==> src/rtl/data_memory_pkg.sv <==
// Shared types for the data-memory store path.
//   store_width_t  : store size encoding carried with each store-buffer entry
//                    (2'b11 is reserved and handled as a word store)
//   byte_enable_t  : 4-bit byte-lane strobe, bit i enables bus byte lane i
//   drain_state_e  : states of the store-buffer drain FSM
package data_memory_pkg;

    typedef enum logic [1:0] {
        WidthByte = 2'b00,
        WidthHalf = 2'b01,
        WidthWord = 2'b10
    } store_width_t;

    typedef logic [3:0] byte_enable_t;

    typedef enum logic [1:0] {
        StIdle,
        StPull,
        StLoad,
        StWrite
    } drain_state_e;

endpackage

==> src/rtl/store_lane_align.sv <==
// Combinational lane alignment for a single store (or load) access.
// Ports:
//   width_i       raw 2-bit store width; the reserved code is treated as a word
//   addr_lsb_i    byte offset within the 32-bit word
//   data_i        store data, right-justified
//   byte_en_o     byte-lane strobes for the access
//   data_o        store data replicated across every lane it may land in
//   misaligned_o  halfword on an odd address or word on a non-zero offset
module store_lane_align
    import data_memory_pkg::*;
(
    input  logic [1:0]   width_i,
    input  logic [1:0]   addr_lsb_i,
    input  logic [31:0]  data_i,
    output byte_enable_t byte_en_o,
    output logic [31:0]  data_o,
    output logic         misaligned_o
);

    always_comb begin
        // Word behaviour is the default so the reserved encoding falls through to it.
        byte_en_o    = 4'b1111;
        data_o       = data_i;
        misaligned_o = (addr_lsb_i != 2'b00);

        case (width_i)
            WidthByte: begin
                byte_en_o    = 4'b0001 << addr_lsb_i;
                data_o       = {4{data_i[7:0]}};
                misaligned_o = 1'b0;
            end
            WidthHalf: begin
                byte_en_o    = 4'b0011 << {addr_lsb_i[1], 1'b0};
                data_o       = {2{data_i[15:0]}};
                misaligned_o = addr_lsb_i[0];
            end
            default: ;
        endcase
    end

endmodule

==> src/rtl/store_buffer_drain.sv <==
// Drains a store buffer one entry at a time onto a 32-bit memory write bus.
// Ports:
//   clk_i, rst_i        clock and synchronous active-high reset
//   buffer_empty_i      store buffer has no entries
//   pull_request_o      one-cycle pull pulse; entry data arrives the cycle after
//   pull_data_i/pull_address_i/pull_width_i  pulled entry (valid in LOAD)
//   mem_request_o       write request, held with mem_* stable until mem_done_i
//   mem_address_o/mem_data_o/mem_byte_en_o   word address, lane data, strobes
//   mem_done_i          write accepted (only looked at while requesting)
//   flush_i             fence: request notification once everything is drained
//   flush_done_o        one-cycle pulse when the fence completes
//   misaligned_o        one-cycle pulse when a misaligned entry is dropped
//   idle_o              FSM is idle
module store_buffer_drain
    import data_memory_pkg::*;
(
    input  logic         clk_i,
    input  logic         rst_i,
    input  logic         buffer_empty_i,
    output logic         pull_request_o,
    input  logic [31:0]  pull_data_i,
    input  logic [31:0]  pull_address_i,
    input  logic [1:0]   pull_width_i,
    output logic         mem_request_o,
    output logic [31:0]  mem_address_o,
    output logic [31:0]  mem_data_o,
    output logic [3:0]   mem_byte_en_o,
    input  logic         mem_done_i,
    input  logic         flush_i,
    output logic         flush_done_o,
    output logic         misaligned_o,
    output logic         idle_o
);

    drain_state_e state_q;
    logic         flush_pending_q;
    logic [31:0]  addr_q;
    logic [31:0]  data_q;
    byte_enable_t be_q;

    byte_enable_t align_be;
    logic [31:0]  align_data;
    logic         align_mis;
    logic         flush_done;

    store_lane_align u_align (
        .width_i      (pull_width_i),
        .addr_lsb_i   (pull_address_i[1:0]),
        .data_i       (pull_data_i),
        .byte_en_o    (align_be),
        .data_o       (align_data),
        .misaligned_o (align_mis)
    );

    always_ff @(posedge clk_i) begin
        if (rst_i) begin
            state_q <= StIdle;
            addr_q  <= '0;
            data_q  <= '0;
            be_q    <= '0;
        end else begin
            case (state_q)
                StIdle: begin
                    if (!buffer_empty_i) begin
                        state_q <= StPull;
                    end
                end
                StPull: state_q <= StLoad;
                StLoad: begin
                    // Misaligned entries are dropped without touching the bus registers.
                    if (align_mis) begin
                        state_q <= StIdle;
                    end else begin
                        state_q <= StWrite;
                        addr_q  <= {pull_address_i[31:2], 2'b00};
                        data_q  <= align_data;
                        be_q    <= align_be;
                    end
                end
                StWrite: begin
                    // Go straight to the next pull so back-to-back drains skip IDLE.
                    if (mem_done_i) begin
                        state_q <= buffer_empty_i ? StIdle : StPull;
                    end
                end
                default: state_q <= StIdle;
            endcase
        end
    end

    assign flush_done = flush_pending_q && (state_q == StIdle) && buffer_empty_i;

    // A new flush in the completing cycle re-arms the flag.
    always_ff @(posedge clk_i) begin
        if (rst_i) begin
            flush_pending_q <= 1'b0;
        end else begin
            flush_pending_q <= flush_i || (flush_pending_q && !flush_done);
        end
    end

    // Outputs decode the state register; reset forces them to their idle values.
    assign pull_request_o = !rst_i && (state_q == StPull);
    assign mem_request_o  = !rst_i && (state_q == StWrite);
    assign mem_address_o  = rst_i ? 32'h0 : addr_q;
    assign mem_data_o     = rst_i ? 32'h0 : data_q;
    assign mem_byte_en_o  = rst_i ? 4'h0 : be_q;
    assign flush_done_o   = !rst_i && flush_done;
    assign misaligned_o   = !rst_i && (state_q == StLoad) && align_mis;
    assign idle_o         = rst_i || (state_q == StIdle);

endmodule
==> config.mk <==
export PLATFORM = asap7
export DESIGN_NAME = store_buffer_drain
export DESIGN_NICKNAME = d
export VERILOG_FILES = /design/src/rtl/data_memory_pkg.sv /design/src/rtl/store_lane_align.sv /design/src/rtl/store_buffer_drain.sv
export SDC_FILE = /design/constraint.sdc
export NUM_CORES = 1
export LEC_CHECK = 0
export CAP_MARGIN = 5
export CORE_UTILIZATION = 30
export CORNER = WC
export DETAILED_ROUTE_END_ITERATION = 6
export DONT_BUFFER_PORTS = 1
export HOLD_SLACK_MARGIN = 2.0
export REMOVE_ABC_BUFFERS = 1
export SETUP_SLACK_MARGIN = 5.0
export SKIP_LAST_GASP = 1
export SYNTH_ARGS = -nofsm -noshare
export SYNTH_HDL_FRONTEND = slang
export SYNTH_SLANG_ARGS = --single-unit
==> constraint.sdc <==
# times in ps, capacitances in fF
create_clock -name clk_i -period 510 [get_ports clk_i]
set_input_delay 51 -clock clk_i [delete_from_list [all_inputs] [get_ports clk_i]]
set_output_delay 51 -clock clk_i [all_outputs]
set_load 1 [all_outputs]
==> summary.txt, run 1 <==
Run status
  – Status: complete, no violations

Timing
  – Clock Skew: 5.94 ps
  – Final Max Tran Viols: 0
  – Final Hold Vio Count: 0
  – Relative slew slack: 46.6%
  – Period utilisation layout: 89.8%
  – RSZ-0062 raised after global routing: no
  – Slew @ Worst Pin: 171 ps
  – Highest Clock Rate: 2180 MHz
  – Min cycle time layout: 458 ps
  – Final worst slack: 52.1 ps
  – Setup Viol. Count Final: 0

Finish
  – # fillers: slightly below 800
  – Util after Layout: 37.0%
  – Area grow syn2layout: 20.3%
  – Seq. cell area: 20.1 µm²
  – Fraction of layout cells with a size suffix above 1: a little over a third
  – Most frequent cells in the layout: BUFx2, NOR2x1, DFFHQNx1
  – Layout Nets: 568
  – Fin area: 60.6 µm²
  – Final std cells w/o fill: between 500 and 600
  – Commonest non-fill, non-tap cell in the layout: BUFx2
  – Diode count: 0
  – Multi-input gate area: 26.2 µm²

Placement
  – Place WS: 99.5 ps
  – Dpl hpwl: 806 µm
  – PortBufs: 0
  – GP Congestion: 0.528
  – Cell Area, Placed: 50.8 µm²
  – Placed cells: 471

Yosys
  – Synth area leaders: DFFHQNx1, NOR2x1, AO21x1, AND3x1, BUFx2
  – Cell Area, Synth: 50.4 µm²
  – Syn. warnings: 1
  – Avg Synthesized Cell Area: 0.123 µm²
  – Count of cell types in the netlist: 20
  – Cells after Synth: 408
  – Flops & latches, synth: roughly 70
  – Seq/Total Area, Yosys: 39.9%
  – Area share of the largest cell type after synthesis: 39.9%
  – Post-synth top area cell: DFFHQNx1

Power and ir drop
  – Pwr dens: between 4000 and 5000 nW/µm²
  – Worst vdd rail ir drop: about 0.96 mV
  – Internal power: 195 µW
  – Switching Share: between 20% and 30%
  – Clock Power Share: 33.8%
  – Logic pwr share: 14.3%
  – Seq pwr share: ~52%
  – Leakage: 0.773 µW
  – Switching pwr: a little under 70 µW

Floorplan
  – Die width: 15.0 µm
  – Row count: 47
  – Core area: 164 µm²
  – Starting density of the core: 30.8%
  – Die ar.: 224 µm²
  – Io pins: 144
  – Die height: 15.0 µm

Setup path
  – Critical Path Start Type: register
  – Crit path DAT: 524 ps
  – Crit Path Category: reg2reg
  – CP required: 576 ps
  – Max FO, Critical Path: 29
  – Critical Path End Type: register

Clocking
  – CTS tree: done
  – Maximum root-to-sink buffer count: 2
  – Hold buffers post-CTS: 99
  – CTS Root Cell: BUFx4
  – Number of H-tree levels: 3
  – Clock transition at the registers of the reported paths: 35 ps
  – Setup Buffers After CTS: 0
  – Worst-Skew Late Latency: 92 ps
  – Clock sinks: 69
  – TritonCTS Buffers: 9

Route
  – Vias per std cell: 6.70
  – Initial DRC Count: 34
  – 1st-pass router iterations: 3
  – Via count: between 3000 and 4000
  – WL M4: 160 µm
  – DR WL M3: just under 600 µm
  – Final ANT Viol Nets: 0
  – M2 Wirelength: between 400 and 500 µm
  – Wire per inst: 2.23 µm
  – Drc violations: 0
  – Drt total wl: 1.33 mm

Min path
  – Hold WC Path Type: in2reg

Global route
  – Tot GR Track Use: 7.19%
  – Vias in the first global route: 3925
  – GRT Residual Overflow: 0
  – First-pass GRT wire length: 2.01 mm
  – Largest net degree at the start of global routing: 52

Job
  – Max-cap violations: 0
==> area by class of cell <==
class                           instances  area share (%)
Multi-Input combinational cell        275            43.3
Sequential cell                        69            33.2
Timing Repair Buffer                  116            14.2
Tap cell                               94            4.52
Clock buffer                           14            2.62
Inverter                               24            1.76
Clock inverter                          2           0.241
Tie cell                                2           0.144
==> metal layers <==
layer / vias up / GRT usage (%)
M7: - / 0
M6: 2 / 0
M5: 2 / 3.49
M4: 80 / 4.04
M3: 295 / 13.5
M2: 2076 / 14.4
M1: 1536 / -
==> power groups by stage <==
| stage | Combinational (µW) | Sequential [µW] | Clock, µW |
|---|---|---|---|
| 4_1_cts | 36.6 | 137 | 91.2 |
| 3_3_place_gp | 25.1 | 142 | 0 |
| 3_5_place_dp | 25.4 | 142 | 0 |
| 2_1_floorplan | 22.5 | 141 | 0 |
| 6_report | 37.6 | 137 | 88.8 |
| 5_1_grt | 39.7 | 137 | 95.6 |
==> cells by family (layout without fill, tap and decap cells) <==
family	after synthesis	in the layout	share of synthesized area (%)
simple gates	165	165	28.7
compound gates	110	110	23.4
flops	69	69	39.9
buf+inv	63	156	7.93
other cells	1	2	0.0868
==> flip-flops by register name, indices dropped and copies added, names as in the netlist <==
register,count
data_q,32
addr_q,30
be_q,4
state_q,2
flush_pending_q,1
==> cells in the mapped netlist <==
library cell	n
AND2x2	10
BUFx2	34
AOI211x1	12
INVx1	24
OR2x2	2
NAND2x1	25
TIELOx1	1
AND4x1	1
DFFHQNx1	69
AOI21x1	1
AO21x1	59
AO211x2	1
OR3x1	2
AND3x1	49
OAI21x1	5
BUFx4f	1
BUFx3	4
NOR2x1	76
OA21x2	11
OA211x2	21
==> worst max-delay path: stages, from the launching register on <==
cell      delay (ps)
DFFHQNx1         107
INVx1             50
AOI211x1          31
BUFx2             82
OA211x2           91
BUFx2             33
AOI211x1          22
==> path summary, 6_finish.rpt <==
check / start / to / slack, ps / depth (start not counted)
hold reg to reg: data_q[16]$_SDFFE_PP0P_ / data_q[16]$_SDFFE_PP0P_ / 89 / 1
setup reg to reg: state_q[0]$_SDFFE_PP0P_ / data_q[13]$_SDFFE_PP0P_ / 52 / 6
setup / recovery: state_q[0]$_SDFFE_PP0P_ / data_q[13]$_SDFFE_PP0P_ / 52 / 6
hold / removal: pull_address_i[23] / addr_q[23]$_SDFFE_PP0P_ / 9 / 3
==> per-stage QoR <==
| stage | TNS (ps) | power (µW) | hold WS (ps) |
|---|---|---|---|
| floorplan | -12118 | 164 | 42.3 |
| global placement | 0 | 167 | 51.1 |
| detailed placement | 0 | 167 | 57.5 |
| CTS | 0 | 264 | 2.21 |
| global route | 0 | 272 | 2.18 |
| finish | 0 | 263 | 9.02 |
Note: power is estimated with default switching activity, not from simulation.
==> run 2, diff against run 1 <==
ABC_AREA = 1   (was default)
CTS_CLUSTER_SIZE = 12   (was default)
==> run 2 against run 1 <==
Effect of this change:
- critical path type unchanged
- critical path depth is 1 higher
- fmax is 4.1% higher
- combinational power is 91% higher
- clock power is 2.7% higher
- largest power group unchanged
==> summary.txt, run 2 <==
Finish
  – Util after Layout: 35.8% (-1.2 points)
  – # fillers: 895 (+15%)
  – Diode count: 0 (unchanged)
  – Fraction of layout cells with a size suffix above 1: 38.8% (+3.4 points)
  – Most frequent cells in the layout: NOR2x1, BUFx2, AND2x2
  – Seq. cell area: 20.1 µm² (unchanged)
  – Biggest register: data_q
  – Biggest regs: data_q: 32 flops, addr_q: 30 flops, be_q: 4 flops
  – Area grow syn2layout: 16.6%
  – Max reg flops: 32 (unchanged)
  – Multi-input gate area: 34.3 µm² (+31%)
  – Layout Nets: 635 (+12%)
  – Commonest non-fill, non-tap cell in the layout: NOR2x1

Route
  – Wire per inst: 1.95 µm (-12%)
  – Via count: 4050 (+1.5%)
  – Initial DRC Count: 42 (+24%)
  – 1st-pass router iterations: 2 (-1)
  – Final ANT Viol Nets: 0 (unchanged)
  – Drc violations: 0 (unchanged)
  – WL M4: 118 µm (-26%)
  – M2 Wirelength: 514 µm (+5.1%)
  – Drt total wl: 1.31 mm (-1.3%)
  – Vias per std cell: 6.04 (-9.9%)
  – DR WL M3: 597 µm (+1.4%)

Clocking
  – Clock transition at the registers of the reported paths: 36 ps (about the same)
  – TritonCTS Buffers: 9 (unchanged)
  – Clock sinks: 69 (unchanged)
  – Number of H-tree levels: 3 (unchanged)
  – Setup Buffers After CTS: 0 (unchanged)
  – CTS Root Cell: BUFx4
  – CTS tree: done
  – Worst-Skew Late Latency: 92 ps (about the same)
  – Maximum root-to-sink buffer count: 2 (unchanged)

Setup path
  – CP required: 588 ps (+12 ps)
  – Crit path buffers/inverters: 3 (unchanged)
  – CP peak stage delay: 111 ps (+4 ps)
  – Critical Path End Type: register
  – Critical Path Start Type: register
  – Max FO, Critical Path: 23 (-21%)
  – Crit-path cells: INVx2 > NOR2x2 > OAI21x1 > INVx2 > AOI21x1 > NAND2x1 > BUFx2
  – Crit path DAT: 518 ps (-6 ps)
  – Slowest-stage cell, CP: INVx2
  – Most used cell, CP: INVx2
  – Crit Path Category: reg2reg
  – Crit-path leading delay family: buffers and inverters

Run status
  – Status: complete, no violations

Placement
  – PortBufs: 0 (unchanged)
  – Dpl hpwl: 896 µm (+11%)
  – GP Congestion: 0.552 (+4.6%)

Timing
  – Setup_tns: 0 ps (unchanged)
  – Slew @ Worst Pin: 196 ps (+24.6 ps)
  – Final hold slack: 7.55 ps (-1.47 ps)
  – Final Hold Vio Count: 0 (unchanged)
  – Min cycle time layout: 440 ps (-17.9 ps)
  – Setup Viol. Count Final: 0 (unchanged)
  – Relative slew slack: 38.9% (-7.7 points)
  – Clock Skew: 6.67 ps (+0.727 ps)
  – Highest Clock Rate: 2270 MHz (+4.1%)
  – Final Max Tran Viols: 0 (unchanged)
  – RSZ-0062 raised after global routing: no
  – Period utilisation layout: 86.3% (-3.5 points)

Yosys
  – Cell Area, Synth: 58.8 µm² (+17%)
  – Syn. warnings: 1 (unchanged)
  – Area share of the largest cell type after synthesis: 34.2% (-5.7 points)
  – Flops & latches, synth: 69 (unchanged)
  – Main synth FF type: DFFHQNx1
  – Post-synth top area cell: DFFHQNx1
  – Count leader, synth: NOR2x1
  – Seq/Total Area, Yosys: 34.2% (-5.7 points)
  – Avg Synthesized Cell Area: 0.123 µm² (-0.50%)
  – Fraction of registers with async set/reset: 0% (unchanged)
  – Cells after Synth: 479 (+17%)
  – Count of cell types in the netlist: 24 (+20%)
  – Synth cell count leaders: NOR2x1, AND2x2, DFFHQNx1, OAI21x1
  – Synth area leaders: DFFHQNx1, NOR2x1, OAI21x1, AND2x2, AOI21x1

Power and ir drop
  – Power, Total: 310 µW (+18%)
  – Pwr dens: 4520 nW/µm² (+4.1%)
  – Leakage: 0.811 µW (+4.9%)
  – Worst vdd rail ir drop: 1.13 mV (+18%)

Global route
  – First-pass GRT wire length: 2.08 mm (+3.8%)
  – Tot GR Track Use: 6.37% (-0.82 points)
  – Largest net degree at the start of global routing: 70 (+35%)
  – Vias in the first global route: 4194 (+6.9%)
  – GRT Residual Overflow: 0 (unchanged)

Floorplan
  – Row count: 51 (+8.5%)
  – Io pins: 144 (unchanged)
  – Die ar.: 256 µm² (+14%)
  – Core area: 192 µm² (+17%)
  – Die width: 16.0 µm (+7.0%)
  – Starting density of the core: 30.7% (-0.084 points)
  – Die height: 16.0 µm (+7.0%)

Job
  – Max-cap violations: 0 (unchanged)

Min path
  – Hold WC Path Type: in2reg
[run 2: changes by cell type after synthesis, moves of 18 or more]
cell / delta
NOR2x1: +48
AND2x2: +65
AOI21x1: +20
OA211x2: -21
OAI21x1: +55
BUFx2: -18
AND3x1: -47
AO21x1: -53
[run 2: cell type report]
type,instances,share of cell area [%]
clock buffer,14,2.38
clock inverter,2,0.213
inverter,28,1.89
multi-input combinational,346,50.0
sequential,69,29.3
tap,102,4.34
tie,2,0.128
timing repair buffer,108,11.8
[run 2: path summary, 6_finish.rpt]
path | startpoint | to | slack, ps | depth (start not counted)
worst max-delay path | state_q[0]$_SDFFE_PP0P_ | state_q[0]$_SDFFE_PP0P_ | 70 | 7
worst min-delay path | pull_address_i[1] | be_q[0]$_SDFFE_PP0P_ | 8 | 4
worst max register to register | state_q[0]$_SDFFE_PP0P_ | state_q[0]$_SDFFE_PP0P_ | 70 | 7
worst min register to register | addr_q[3]$_SDFFE_PP0P_ | addr_q[3]$_SDFFE_PP0P_ | 104 | 2
[run 2: cell families (layout without fill, tap and decap cells)]
logic type | after synthesis | in the layout | synth area share, %
other | 1 | 2 | 0.0743
flip-flops | 69 | 69 | 34.2
AND/OR/NAND/NOR | 255 | 255 | 40.6
AO/OA/AOI/OAI | 91 | 91 | 17.7
buffers and inverters | 63 | 152 | 7.48
[run 2: metrics by stage]
step	setup slack, ps	cell area [µm²]	instances
after detailed placement	91.7	59.4	553
after CTS	67.0	68.5	669
after global routing	48.3	68.6	671
final	70.1	68.6	671
after floorplan	-669	55.7	445
after global placement	106	59.4	553
[run 2: repair_timing]
action                                  in CTS  in global routing
hold endpoints to repair                    69                  2
endpoints found under the setup margin       0                  0
hold buffers                               100                  2
gates resized for setup                      0                  0
[run 2: per-layer routing]
metal  part of all wire [%]  GRT usage, %
M6                        0             0
M4                      9.0          3.21
M2                       39          12.8
M3                       46          12.5
M5                      6.1          2.72
M7                        0             0
[run 2: worst register-to-register path, stage delays in order (launching register included)]
cell,delay [ps]
DFFHQNx1,108
INVx2,35
NOR2x2,25
OAI21x1,45
INVx2,111
AOI21x1,48
NAND2x1,25
BUFx2,29
[run 2: report_power, final]
group          leakage [µW]  switching, µW  internal (µW)
Sequential            0.179           6.38            141
Clock                0.0302           45.2           45.9
Combinational         0.602           36.4           34.9
